## src/rtl/des_key_schedule.sv

```systemverilog
// Sequential DES key schedule: PC-1 on load, per-round C/D rotation, PC-2 on output; one subkey per handshake.
// Optional key parity check enabled by defining DES_KS_PARITY_CHK_EN.
module des_key_schedule #(
  parameter int                    NUM_ROUNDS  = 16,
  parameter logic [NUM_ROUNDS-1:0] SHIFT_SCHED = 16'h7EFC
) (
  input  logic        clk,
  input  logic        rst,
  input  logic        key_valid,
  output logic        key_ready,
  input  logic [63:0] key,
  input  logic        decrypt,
  output logic        sk_valid,
  input  logic        sk_ready,
  output logic [47:0] sk_data,
  output logic [4:0]  sk_round,
  output logic        sk_last,
  output logic        parity_err
);

  localparam int RW = $clog2(NUM_ROUNDS + 1);

  localparam int PC1_TAB [56] = '{
    57, 49, 41, 33, 25, 17,  9,  1, 58, 50, 42, 34, 26, 18,
    10,  2, 59, 51, 43, 35, 27, 19, 11,  3, 60, 52, 44, 36,
    63, 55, 47, 39, 31, 23, 15,  7, 62, 54, 46, 38, 30, 22,
    14,  6, 61, 53, 45, 37, 29, 21, 13,  5, 28, 20, 12,  4};

  localparam int PC2_TAB [48] = '{
    14, 17, 11, 24,  1,  5,  3, 28, 15,  6, 21, 10,
    23, 19, 12,  4, 26,  8, 16,  7, 27, 20, 13,  2,
    41, 52, 31, 37, 47, 55, 30, 40, 51, 45, 33, 48,
    44, 49, 39, 56, 34, 53, 46, 42, 50, 36, 29, 32};

  typedef enum logic {IDLE, RUN} state_t;

  // Table positions are DES bit numbers, 1 = MSB.
  function automatic logic [55:0] pc1(input logic [63:0] k);
    logic [55:0] p;
    for (int i = 0; i < 56; i++) p[55-i] = k[64-PC1_TAB[i]];
    return p;
  endfunction

  function automatic logic [47:0] pc2(input logic [55:0] cd);
    logic [47:0] p;
    for (int i = 0; i < 48; i++) p[47-i] = cd[56-PC2_TAB[i]];
    return p;
  endfunction

  function automatic logic [27:0] rot28(input logic [27:0] h, input logic right, input logic two);
    case ({right, two})
      2'b00:   return {h[26:0], h[27]};
      2'b01:   return {h[25:0], h[27:26]};
      2'b10:   return {h[0], h[27:1]};
      default: return {h[1:0], h[27:2]};
    endcase
  endfunction

  function automatic logic [55:0] rot_cd(input logic [55:0] cd, input logic right, input logic two);
    return {rot28(cd[55:28], right, two), rot28(cd[27:0], right, two)};
  endfunction

  state_t          state_q, state_d;
  logic [55:0]     cd_q, cd_d;
  logic [RW-1:0]   round_q, round_d;
  logic            dec_q, dec_d;
  logic            load;
  logic            last;
  logic [RW-1:0]   sched_idx;
  logic            shift_two;

  assign last = (round_q == RW'(NUM_ROUNDS));

  // Decrypt walks the schedule backwards, so it undoes the shift of the round it leaves.
  assign sched_idx = dec_q ? (RW'(NUM_ROUNDS) - round_q) : round_q;

  // NOTE: every always_comb output gets a default first so no latch is inferred.
  always_comb begin
    shift_two = 1'b0;
    for (int i = 0; i < NUM_ROUNDS; i++)
      if (RW'(i) == sched_idx) shift_two = SHIFT_SCHED[i];
  end

  always_comb begin
    state_d   = state_q;
    cd_d      = cd_q;
    round_d   = round_q;
    dec_d     = dec_q;
    load      = 1'b0;
    key_ready = 1'b0;
    sk_valid  = 1'b0;
    sk_data   = '0;
    sk_round  = '0;
    sk_last   = 1'b0;
    case (state_q)
      IDLE: begin
        key_ready = 1'b1;
        if (key_valid) begin
          load    = 1'b1;
          state_d = RUN;
          dec_d   = decrypt;
          round_d = RW'(1);
          cd_d    = decrypt ? pc1(key) : rot_cd(pc1(key), 1'b0, SHIFT_SCHED[0]);
        end
      end
      RUN: begin
        sk_valid = 1'b1;
        sk_data  = pc2(cd_q);
        sk_round = 5'(round_q);
        sk_last  = last;
        if (sk_ready) begin
          if (last) begin
            state_d = IDLE;
            round_d = '0;
          end else begin
            cd_d    = rot_cd(cd_q, dec_q, shift_two);
            round_d = round_q + RW'(1);
          end
        end
      end
      default: state_d = IDLE;
    endcase
  end

  // NOTE: registers use non-blocking assignments so every flop samples the same pre-edge values.
  always_ff @(posedge clk or posedge rst) begin
    if (rst) begin
      state_q <= IDLE;
      cd_q    <= '0;
      round_q <= '0;
      dec_q   <= 1'b0;
    end else begin
      state_q <= state_d;
      cd_q    <= cd_d;
      round_q <= round_d;
      dec_q   <= dec_d;
    end
  end

`ifdef DES_KS_PARITY_CHK_EN
  logic parity_q;
  logic even_byte;

  always_comb begin
    even_byte = 1'b0;
    for (int b = 0; b < 8; b++)
      if (!(^key[8*b +: 8])) even_byte = 1'b1;
  end

  always_ff @(posedge clk or posedge rst) begin
    if (rst)       parity_q <= 1'b0;
    else if (load) parity_q <= even_byte;
  end

  assign parity_err = parity_q;
`else
  logic unused_parity_bits;
  assign unused_parity_bits = ^{load, key[56], key[48], key[40], key[32],
                                key[24], key[16], key[8], key[0]};
  assign parity_err = 1'b0;
`endif

endmodule

```

## config.mk

```make
export PLATFORM = asap7
export DESIGN_NAME = des_key_schedule
export DESIGN_NICKNAME = d
export VERILOG_FILES = /design/src/rtl/des_key_schedule.sv
export SDC_FILE = /design/constraint.sdc
export NUM_CORES = 1
export LEC_CHECK = 0
export BUFFER_PORTS_ARGS = -buffer_cell BUFx2_ASAP7_75t_R
export CORE_MARGIN = 1.5
export CORE_UTILIZATION = 40
export CORNER = BC
export CTS_BUF_LIST = BUFx8_ASAP7_75t_R
export DETAILED_ROUTE_END_ITERATION = 6
export SKIP_LAST_GASP = 1
export SYNTH_ARGS = -nofsm -noshare
export SYNTH_HDL_FRONTEND = slang
export SYNTH_SLANG_ARGS = --single-unit
```

## constraint.sdc

```tcl
# times in ps, capacitances in fF
create_clock -name clk -period 220 [get_ports clk]
set_clock_uncertainty 20 [all_clocks]
set_input_delay 22 -clock clk [delete_from_list [all_inputs] [get_ports clk]]
set_output_delay 22 -clock clk [all_outputs]
set_load 3 [all_outputs]
```

== Word level (Yosys, flattened, before mapping) ==
Index checks and enable logic that the tools add are counted.
Widths: inputs -> output; s select.

* Multiplexer cells: 35
* Reduce and logical (&&, ||, !) cells: 4
* Bitwise gates (word level): 1
* Eq/ne operators: 20
* Add/subtract/negate cells: 2

{| class="wikitable"
|+ Operators with widths
! operator !! number
|-
| $mux 56 || 4
|-
| $pmux 28 s3 || 2
|-
| $pmux 56 s2 || 1
|-
| $mux 48 || 1
|-
| $eq 4x5->1 const A || 8
|-
| $mux 5 || 5
|-
| $eq 3x5->1 const A || 4
|-
| $mux 1 || 20
|-
| $eq 2x5->1 const A || 2
|-
| $pmux 5 s2 || 1
|-
| $ne 2x2->1 const B || 3
|-
| $add 5x1->5 const B || 1
|-
| $eq 5x5->1 const B || 1
|-
| $sub 5x5->5 const A || 1
|-
| $reduce_and 2->1 || 2
|-
| $reduce_and 3->1 || 1
|-
| $eq 2x1->1 const B || 1
|-
| $eq 2x2->1 const B || 1
|-
| $logic_not 2->1 || 1
|-
| $pmux 1 s2 || 1
|-
| $not 1->1 || 1
|}

* Flip-flop bits (word level): 63
* Output and inout bits: 57

== Logic depth before layout (Yosys ltp) ==
Gate-level depths: netlist (run 1).

* Depth after elaboration: 22
* Gate-level depth with buffers: 8
* Mapped depth without buffers: 5

== Worst setup path before layout (run 1) ==
No wires, ideal clock.

* Path type: register -> register
* Start: reg state_q
* End: reg cd_q[40]
* Stages on the path, launching flop included: 7
* Required time: 185.3 ps
* Clock period less this slack: 232.7 ps
* Library setup time: 14.7 ps
* Slack: -12.7 ps
* Arrival time: 198.0 ps
* Buffers on the path: 1
* Path through: DFFASRHQNx1 > INVx1 > NAND2x1 > AOI21x1 > BUFx6f > OA21x2 > AO22x2

* Cells in the longest elaborated chain, start to end: 3
* Elaborated cells between the ends (all ways): 6
* Classes of those cells: 3 x eq/ne; 1 x mux; 1 x bitwise; 1 x reduce/logical

{| class="wikitable"
|+ Ends and longest elaborated chain
! what !! RTL line !! source
|-
| start: declaration || 63 || <nowiki>state_t state_q, state_d;</nowiki>
|-
| start signal: assignment || 133 || <nowiki>state_q <= state_d;</nowiki>
|-
| $not 1->1 || n/a ||
|-
| $ne 2x2->1 (no source line) || n/a ||
|-
| $reduce_and 3->1 (no source line) || n/a ||
|-
| end signal: assignment || 129 || <nowiki>cd_q <= '0;</nowiki>
|-
| end signal: assignment || 134 || <nowiki>cd_q <= cd_d;</nowiki>
|-
| end: declaration || 64 || <nowiki>logic [55:0] cd_q, cd_d;</nowiki>
|}

Several ways; a longest one is shown, not always the timed one.
A chain may end at the register's enable or synchronous reset.

== Worst setup path in the final report (run 1) ==
* Start: reg state_q
* End: reg cd_q[19]

The elaborated chain is that of the path after synthesis.

==> summary.md, run 1 <==
| Metric | Value |
|---|---|
| Status | finished, violations left |
| Violated checks | setup timing |
| Final hold slack | 1.359 ps |
| Post-synthesis compound-gate area fraction | 39.57% |
| H-tree lvl count | 3 |
| Unrepaired setup endpoints after global routing | yes |
| Leakage power | 59.62 nW |
| Fmax | 4.405 GHz |
| Vias in the first global route | 6,993 |
| Seq pwr share | 22.2% |
| Fraction of layout instances using a drive strength above 1 | 38.18% |
| Post-layout min period | 227.0 ps |
| Post-route ant nets | 0 |
| Sw Pwr | 0.002277 W |
| CP max stage cell | DFFASRHQNx1 |
| Clock latency on the worst-skew pair | 41 ps |
| Max-slew violations | 0 |
| Die X | 17.90 um |
| Number of synthesized register bits | 63 |
| FP Rows | 54 |
| Ys async rst share | 100.0% |
| Dpl cells | 1,036 |
| Synth area leader | DFFASRHQNx1 |
| Total number of vias | 7,545 |
| Total Routing Usage GR | 8.267% |
| Placed inst area | 101.4 um2 |
| Congestion Overflow GR | 0 |
| Die area | 320.5 um2 |
| Synth area leaders | DFFASRHQNx1 (27%), AO21x1 (22%), NAND2x1 (12%) |
| Startpoint types | register |
| Worst path required time | 227 ps |
| Top_reg_cell synth | DFFASRHQNx1 |
| Top-area cell type share of the netlist area | 26.88% |
| Combinational share of power | 70.0% |
| DRC | 0 |
| Post-synthesis sequential area ratio | 26.88% |
| Cells along the critical path | BUFx3 -> NOR2x2 -> AND2x4 -> AOI21x1 -> BUFx4f -> OA21x2 -> AO22x2 |
| Clock slew at reported path FFs | 12 ps |
| HP Class | input pin to register |
| Pwr Total | 0.005219 W |
| Final instance area | 107.8 um2 |
| Synth unique cells | 27 |
| Syn_area_per_cell | 0.1130 um2 |
| DRT iter0 DRCs | 209 |
| CTS tree | done |
| Kind of critical path | register to register |
| Post-layout net count | 1,041 |
| Crit-path max cell delay | 58 ps |
| Num CTS Buffers | 9 |
| Initial Utilization | 41.03% |
| RePlAce Congestion | 0.5499 |
| Post-synthesis xor/xnor area fraction | 0% |
| Post-synthesis adder-cell area fraction | 0% |
| Max_cap viols | 0 |
| P&R area growth vs syn | 21.40% |
| Buf/Inv on CP | 2 |
| IO Port Bufs | 116 |
| Antenna Cells | 0 |
| Sink Count | 63 |
| Synth Warn # | 1 |
| PD cells | 48,390 mW/mm2 |
| Core ar. | 216.5 um2 |
| Worst-Margin Slew | 71.21 ps |
| DR pass1 iterations | 4 |
| Peak supply drop | 10,380 uV |
| Detailed placer's ending HPWL | 1560 um |
| Slew HR | 77.75% |
| Clock power share | 7.8% |
| Most common cell after layout, fill and taps aside | AO21x1 |
| Worst Path Max Fanout | 16 |
| Total wire length | 2317 um |
| Synth Instances | 786 |
| Worst setup margin | -7.033 ps |
| Simple-gate portion of the synthesized area | 23.63% |
| Finished Layout Cells | 1,085 |
| WL per Instance | 2.135 um |
| Vias per cell | 6.954 |
| CP Capture Type | register |
| Die Y-Extent | 17.90 um |
| Most frequent cells in the layout | AO21x1 (227), BUFx2 (129), NAND2x1 (119) |
| Worst path arrival time | 234 ps |
| Final hold violation count | 0 |
| Root Driver | BUFx8 |
| Largest net degree at the start of global routing | 93 |
| Final setup viols | 64 |
| Tcrit/Tclk final | 103.2% |
| Clock Tree Buf Depth | 2 |
| Largest family of logic cells by synthesized area | compound AO/OA/AOI/OAI gates |
| Sw frac | 43.62% |
| Sum Neg Setup Slack | -263.5 ps |
| Largest delay share family, worst path | compound AO/OA/AOI/OAI gates |
| Wire length of the first global-routing pass | 3483 um |
| Post-Synthesis Cell Area | 88.84 um2 |
| IO Count | 126 |
| P_int | 0.002942 W |
[area by class of cell]
class                   count  area (um2)
clock buffers              11       1.925
inverters                  64       2.843
flip-flops and latches     63       23.88
well taps                 108       3.149
tie cells                  64       2.799
clock inverters             5      0.2916
fillers                  1293       108.7
multi-input cells         589       56.50
repair buffers            181       16.46
[power by group through the flow]
| stage | Clock (W) | Combinational (W) | Sequential, W |
|---|---|---|---|
| 6_report | 0.000410 | 0.00365 | 0.00116 |
| 5_1_grt | 0.000430 | 0.00381 | 0.00118 |
| 4_1_cts | 0.000413 | 0.00350 | 0.00115 |
| 3_5_place_dp | 0 | 0.00348 | 0.00116 |
| 3_3_place_gp | 0 | 0.00348 | 0.00116 |
| 2_1_floorplan | 0 | 0.00304 | 0.00110 |
[what timing repair did]
| item | 4_1_cts | 5_1_grt |
|---|---|---|
| pin swaps | 0 | 1 |
| hold endpoints to repair | 25 | 0 |
| gates cloned | 0 | 9 |
| setup buffers | 1 | 7 |
| setup endpoints to repair | 32 | 78 |
| hold buffers | 16 | 0 |
| gates resized for setup | 1 | 23 |
[worst reg2reg max path: stages, from the launching register on]
cell         delay, ps
DFFASRHQNx1         58
BUFx3               21
NOR2x2               8
AND2x4              17
AOI21x1             24
BUFx4f              28
OA21x2              22
AO22x2              15
[path summary, 6_finish.rpt]
kind                       depth (start not counted)  slack, ps  endpoint     start
min in group asynchronous                          5          5  cd_q[48]       rst
max                                                7         -7  cd_q[19]   state_q
min reg2reg                                        2         35  cd_q[38]  cd_q[38]
max in group asynchronous                          6        127  cd_q[23]       rst
min                                                4          1  cd_q[39]   key[13]
max reg2reg                                        7         -7  cd_q[19]   state_q
[flip-flops by register name, summed over array words and instances (netlist names)]
| name | flops |
|---|---|
| round_q | 5 |
| dec_q | 1 |
| cd_q | 56 |
| state_q | 1 |
[cell usage after synthesis, types with 2 or more instances]
cell and n:
AO21x1 227, AND2x2 56, OA211x2 2, NOR2x1 55, OAI22x1 2, AO22x1 5
AO22x2 50, AOI21x1 2, NAND2x1 120, BUFx6f 12, BUFx2 50, DFFASRHQNx1 63
AND3x1 3, OA21x2 58, INVx1 64, BUFx3 6
[kinds of logic (layout without fill, tap and decap cells)]
group           after synthesis  in the layout
simple gates                239            239
buf+inv                     132            261
compound gates              350            350
flops                        63             63
other cells                   2             64
[stage by stage]
stage / util (%) / worst slack (ps)
2_1_floorplan: - / -7.482
3_3_place_gp: 46.84 / 4.814
3_5_place_dp: 46.84 / 4.310
4_1_cts: 48.46 / -0.6481
5_1_grt: 49.81 / -12.40
6_report: 49.81 / -7.033
[routing by layer]
metal | wire (um) | track usage (%) | vias to the layer above
M1 | - | - | 2955
M2 | 918 | 19.09 | 4119
M3 | 1140 | 16.99 | 406
M4 | 190 | 1.893 | 65
M5 | 68 | 2.151 | 0
M6 | 0 | 0 | 0
M7 | 0 | 0 | -
No activity file was read; power rests on OpenSTA's default activity.
==> run 2, diff against run 1 <==
--- a/config.mk
+++ b/config.mk
@@ -5,6 +5,7 @@
 export SDC_FILE = /design/constraint.sdc
 export NUM_CORES = 1
 export LEC_CHECK = 0
+export ABC_AREA = 1
 export BUFFER_PORTS_ARGS = -buffer_cell BUFx2_ASAP7_75t_R
 export CORE_MARGIN = 1.5
 export CORE_UTILIZATION = 40
==> summary.md, run 2 <==
| Metric | Value |
|---|---|
| Most frequent cells in the layout | BUFx2 (227), NAND3x1 (226), NOR2x1 (166) |
| Slew HR | 53.53% (-24 points) |
| Worst Hold Path EP | cd_q[31] |
| Largest net degree at the start of global routing | 58 (-38%) |
| Clock Tree Buf Depth | 2 (unchanged) |
| H-tree lvl count | 3 (unchanged) |
| Ys async rst share | 100.0% (unchanged) |
| Die X | 20.86 um (+17%) |
| Final setup viols | 58 (-9.4%) |
| Largest regs | cd_q x56, round_q x5 |
| HP Class | input pin to register |
| Startpoint types | register |
| Max FFs per register | 56 (unchanged) |
| Final hold violation count | 0 (unchanged) |
| Worst path arrival time | 279 ps (+45 ps) |
| Worst-Margin Slew | 148.7 ps (+77.49 ps) |
| Top-area cell type share of the netlist area | 28.42% (+1.5 points) |
| Most frequent cell after synthesis | NAND3x1 |
| IO Count | 126 (unchanged) |
| Antenna Cells | 0 (unchanged) |
| Vias in the first global route | 9,347 (+34%) |
| Violated checks | setup timing |
| Post-layout net count | 1,448 (+39%) |
| Hold wc startpoint | key[12] |
| Root Driver | BUFx8 |
| Post-layout min period | 271.7 ps (+44.68 ps) |
| WL per Instance | 1.890 um (-12%) |
| Congestion Overflow GR | 0 (unchanged) |
| Post-route ant nets | 0 (unchanged) |
| DR pass1 iterations | 4 (unchanged) |
| Die area | 435.0 um2 (+36%) |
| Place WS | -47.51 ps (-51.82 ps) |
| P&R area growth vs syn | 25.55% |
| Post-synthesis sequential area ratio | 18.72% (-8.2 points) |
| Status | finished, violations left |
| Total number of vias | 9,973 (+32%) |
| Post-Synthesis Cell Area | 127.5 um2 (+44%) |
| Clock latency on the worst-skew pair | 42 ps (about the same) |
| FF-to-FF End | cd_q[15] |
| FP Rows | 65 (+20%) |
| CP Capture Type | register |
| IO Port Bufs | 116 (unchanged) |
| Max_cap viols | 0 (unchanged) |
| Die Y-Extent | 20.86 um (+17%) |
| Worst path required time | 227 ps (about the same) |
| Synth unique cells | 24 (-11%) |
| Fill count | 1,791 (+39%) |
| CTS tree | done |
| Fin util | 51.20% (+1.4 points) |
| Clock slew at reported path FFs | 13 ps (about the same) |
| Num CTS Buffers | 9 (unchanged) |
| Total Routing Usage GR | 8.018% (-0.25 points) |
| Post-synth top cells | NAND3x1 (226), NOR2x1 (173), INVx1 (122) |
| Kind of critical path | register to register |
| Tcrit/Tclk final | 123.5% (+20 points) |
| Detailed placer's ending HPWL | 1993 um (+28%) |
| Number of synthesized register bits | 63 (unchanged) |
| Largest Register | cd_q |
| Synth area leaders | NAND3x1 (28%), DFFASRHQNx1 (19%), NOR2x1 (12%) |
| Worst setup margin | -51.71 ps (-44.68 ps) |
| Sink Count | 63 (unchanged) |
| Max-slew violations | 0 (unchanged) |
| Syn_area_per_cell | 0.1195 um2 (+5.8%) |
| Core ar. | 312.7 um2 (+44%) |
| Wire length of the first global-routing pass | 4628 um (+33%) |
| Total wire length | 2861 um (+23%) |
| Initial Utilization | 40.78% (-0.25 points) |
| Worst Path Max Fanout | 11 (-5) |
| Synth Instances | 1,067 (+36%) |
| Unrepaired setup endpoints after global routing | yes |
| R2r startpoint | round_q[1] |
| Most common cell after layout, fill and taps aside | BUFx2 |
| Fraction of layout instances using a drive strength above 1 | 31.58% (-6.6 points) |
| Hold path cells | 5 (+1) |
| DRT iter0 DRCs | 175 (-16%) |
| Top_reg_cell synth | DFFASRHQNx1 |
| R2R depth | 13 (+6) |
| Synth area leader | NAND3x1 |
| Vias per cell | 6.587 (-5.3%) |
| Reg-to-reg slack, setup | -52 ps (-45 ps) |
| Synth Warn # | 1 (unchanged) |
| RePlAce Congestion | 0.5598 (+1.8%) |
| Fmax | 3.680 GHz (-16%) |
| DRC | 0 (unchanged) |
[run 2: cell types whose count changed in the layout (fill, tap and decap cells not counted), moves of 57 or more]
cell | before | now
AOI21x1 | 2 | 64
NOR2x1 | 50 | 166
OAI21x1 | 1 | 62
NAND3x1 | 0 | 226
INVx1 | 63 | 120
AO21x1 | 227 | 56
BUFx2 | 129 | 227
[run 2: worst max-delay path, stage by stage (launching register included)]
cell and delay, ps:
DFFASRHQNx1 42, BUFx6f 19, NAND3x1 16, BUFx3 18, AOI21x1 11, OAI21x1 12
NAND2x1 8, OAI21x1 15, BUFx6f 19, BUFx4f 23, NAND3x1 8, NAND2x1 15
OAI21x1 8, AOI21x1 11
[run 2: layout make-up]
type,count,area (um2),share of cell area (%)
flip-flops and latches,63,23.88,14.91
inverters,123,5.497,3.433
tie cells,64,2.799,1.748
repair buffers,335,31.17,19.47
well taps,130,3.791,2.367
multi-input cells,783,90.79,56.70
clock inverters,5,0.2770,0.1730
clock buffers,11,1.925,1.202
[run 2: what timing repair did]
| item | CTS | global route |
|---|---|---|
| cloned | 1 | 2 |
| setup endpoints to repair | 108 | 80 |
| hold buffers | 114 | 0 |
| endpoints found under the hold margin | 71 | 0 |
| setup buffers | 5 | 8 |
| gates resized for setup | 15 | 17 |
| pin swaps | 0 | 2 |
[run 2: metrics by stage]
step | hold slack, ps | setup TNS, ps | cells | instance area, um2
final | 1.804 | -2696 | 1514 | 160.1
after global routing | 0.06395 | -3169 | 1514 | 160.1
after CTS | 0.1595 | -2453 | 1504 | 158.1
after detailed placement | 11.08 | -2464 | 1368 | 145.9
after global placement | 10.97 | -2291 | 1368 | 145.9
after floorplan | -2.940 | -2339 | 1129 | 131.5
[run 2: how the worst max path moves through the flow]
stage	startpoint	to	slack, ps	cells after the start
2_1_floorplan	round_q[1]	cd_q[39]	-43	12
3_3_place_gp	dec_q	cd_q[16]	-44	12
3_5_place_dp	dec_q	cd_q[16]	-48	12
4_1_cts	round_q[1]	cd_q[10]	-46	13
5_1_grt	round_q[1]	cd_q[0]	-59	13
6_report	round_q[1]	cd_q[15]	-52	13
[run 2: cell families after synthesis]
logic type	count (synthesis)	share of synthesized area [%]
AO/OA/AOI/OAI	249	20.87
XOR/XNOR	7	0.8802
buffers and inverters	219	10.39
flip-flops	63	18.72
other	2	0.06859
AND/OR/NAND/NOR	527	49.06
[run 2: metal layers]
| metal | GRT usage (%) | routed length (um) | vias up |
|---|---|---|---|
| M5 | 1.907 | 77 | 0 |
| M6 | 0 | 0 | 0 |
| M4 | 1.934 | 197 | 64 |
| M1 | - | - | 4024 |
| M2 | 20.70 | 1308 | 5537 |
| M7 | 0 | 0 | - |
| M3 | 14.65 | 1277 | 348 |
Power of run 2 is left out: the tool's default activity adds up to more than one toggle a clock period on the data nets, which glitch-free logic cannot reach.
==> run 3, diff against run 2 <==
--- a/config.mk
+++ b/config.mk
@@ -8,10 +8,11 @@
 export ABC_AREA = 1
 export BUFFER_PORTS_ARGS = -buffer_cell BUFx2_ASAP7_75t_R
 export CORE_MARGIN = 1.5
-export CORE_UTILIZATION = 40
+export CORE_UTILIZATION = 25
 export CORNER = BC
 export CTS_BUF_LIST = BUFx8_ASAP7_75t_R
 export DETAILED_ROUTE_END_ITERATION = 6
+export PLACE_DENSITY = 0.42
 export SKIP_LAST_GASP = 1
 export SYNTH_ARGS = -nofsm -noshare
 export SYNTH_HDL_FRONTEND = slang
==> summary.md, run 3 (same netlist as run 2, synthesis figures left out) <==
| Metric | Value |
|---|---|
| Status | finished, violations left |
| Violated checks | setup timing |
| Die X | 25.59 um (+23%) |
| Worst-Margin Slew | 191.4 ps (+42.74 ps) |
| Sink Count | 63 (unchanged) |
| FP Rows | 83 (+28%) |
| Final hold violation count | 0 (unchanged) |
| Largest Register | cd_q |
| Sum Neg Setup Slack | -2911 ps (-215.3 ps) |
| Total Routing Usage GR | 6.202% (-1.8 points) |
| Dpl cells | 1,417 (+3.6%) |
| Final setup viols | 70 (+21%) |
| P&R area growth vs syn | 30.62% |
| DRT iter0 DRCs | 188 (+7.4%) |
| Fill count | 2,608 (+46%) |
| Antenna Cells | 0 (unchanged) |
| Vias per cell | 6.378 (-3.2%) |
| Max FFs per register | 56 (unchanged) |
| Post-layout net count | 1,473 (+1.7%) |
| DRC | 0 (unchanged) |
| Core ar. | 505.8 um2 (+62%) |
| R2R depth | 12 (-1) |
| Clock latency on the worst-skew pair | 44 ps (+2 ps) |
| Initial Utilization | 25.21% (-16 points) |
| Kind of critical path | register to register |
| Worst path required time | 229 ps (+2 ps) |
| Fmax | 3.622 GHz (-1.6%) |
| Startpoint types | register |
| Max-slew violations | 0 (unchanged) |
| Hold wc startpoint | key[1] |
| R2r startpoint | round_q[1] |
| Die area | 654.7 um2 (+51%) |
| Worst Hold Path EP | cd_q[0] |
| Finished Layout Cells | 1,573 (+3.9%) |
| CTS tree | done |
| IO Count | 126 (unchanged) |
| Total wire length | 3258 um (+14%) |
| Wire length of the first global-routing pass | 5137 um (+11%) |
| Largest net degree at the start of global routing | 58 (unchanged) |
| H-tree lvl count | 3 (unchanged) |
| Most common cell after layout, fill and taps aside | NAND3x1 |
| RePlAce Congestion | 0.5370 (-4.1%) |
| Total number of vias | 10,030 (+0.60%) |
| WL per Instance | 2.071 um (+9.6%) |
| Detailed placer's ending HPWL | 2397 um (+20%) |
| Slew HR | 40.17% (-13 points) |
| Root Driver | BUFx8 |
| Worst Path Max Fanout | 10 (-1) |
| Post-route ant nets | 0 (unchanged) |
| Worst path arrival time | 285 ps (+7 ps) |
| Die Y-Extent | 25.59 um (+23%) |
| Congestion Overflow GR | 0 (unchanged) |
| Reg-to-reg slack, setup | -56 ps (-4 ps) |
| Largest regs | cd_q x56, round_q x5 |
| Clock slew at reported path FFs | 13 ps (about the same) |
| Num CTS Buffers | 9 (unchanged) |
| Hold path cells | 5 (unchanged) |
| Vias in the first global route | 9,445 (+1.0%) |
| Clock Tree Buf Depth | 2 (unchanged) |
| FF-to-FF End | cd_q[24] |
| Max_cap viols | 0 (unchanged) |
| Most frequent cells in the layout | NAND3x1 (226), BUFx2 (211), NOR2x1 (147) |
| Worst setup margin | -56.06 ps (-4.349 ps) |
| Unrepaired setup endpoints after global routing | yes |
| CP Capture Type | register |
| Post-layout min period | 276.1 ps (+4.349 ps) |
| Fraction of layout instances using a drive strength above 1 | 33.97% (+2.4 points) |
| Tcrit/Tclk final | 125.5% (+2.0 points) |
| DR pass1 iterations | 4 (unchanged) |
| IO Port Bufs | 116 (unchanged) |
| HP Class | input pin to register |
[run 3: cell count changes in the layout (fill, tap and decap cells not counted), sizes merged]
cell / delta
BUF: +23
[run 3: worst max-delay path by stage]
stage          startpoint  endpoint  slack, ps  depth (start not counted)
2_1_floorplan  round_q[1]  cd_q[39]        -43                         12
3_3_place_gp   round_q[1]  cd_q[26]        -51                         12
3_5_place_dp   round_q[1]  cd_q[26]        -51                         12
4_1_cts        round_q[1]  cd_q[23]        -51                         12
5_1_grt        round_q[1]  cd_q[11]        -66                         12
6_report       round_q[1]  cd_q[24]        -56                         12
[run 3: final cells by class]
| type | count | area, um2 | area share (%) |
|---|---|---|---|
| multi-input combinational | 783 | 91.90 | 55.16 |
| timing repair buffer | 360 | 35.82 | 21.50 |
| sequential | 63 | 23.88 | 14.33 |
| inverter | 123 | 5.540 | 3.325 |
| tap | 166 | 4.841 | 2.905 |
| tie | 64 | 2.799 | 1.680 |
| clock buffer | 9 | 1.575 | 0.9451 |
| clock inverter | 5 | 0.2479 | 0.1488 |
[run 3: repair_timing]
action / 4_1_cts / 5_1_grt
hold buffers: 123 / 0
hold endpoints to repair: 75 / 0
setup buffers: 9 / 8
pin swaps: 7 / 3
gates cloned: 3 / 1
resized for setup: 68 / 67
endpoints found under the setup margin: 104 / 90
[run 3: metrics by stage]
step	hold slack, ps	area (um2)	setup WS [ps]	utilization (%)
after detailed placement	10.88	147.6	-51.28	29.18
after floorplan	-2.940	131.5	-42.55	-
final	2.148	166.6	-56.06	32.94
after global routing	1.206	166.6	-65.65	32.94
after global placement	11.85	147.6	-51.37	29.18
after CTS	1.208	162.7	-51.41	32.16
[run 3: critical path, stage by stage (launching register included)]
cell	delay, ps
DFFASRHQNx1	51
BUFx6f	21
NAND2x1	12
OAI21x1	14
XOR2x2	27
AOI21x1	8
OAI21x1	15
BUFx6f	19
BUFx12f	20
NAND3x1	8
NAND2x1	16
OAI21x1	9
AOI21x1	10
[run 3: per-layer routing]
layer	vias up	routed length, um	global-route usage (%)
M1	4072	-	-
M2	5603	1608	16.57
M3	296	1367	10.52
M4	62	180	1.556
M5	0	102	1.878
M6	0	0	0
M7	-	0	0
Power of run 3 is left out for the same reason.
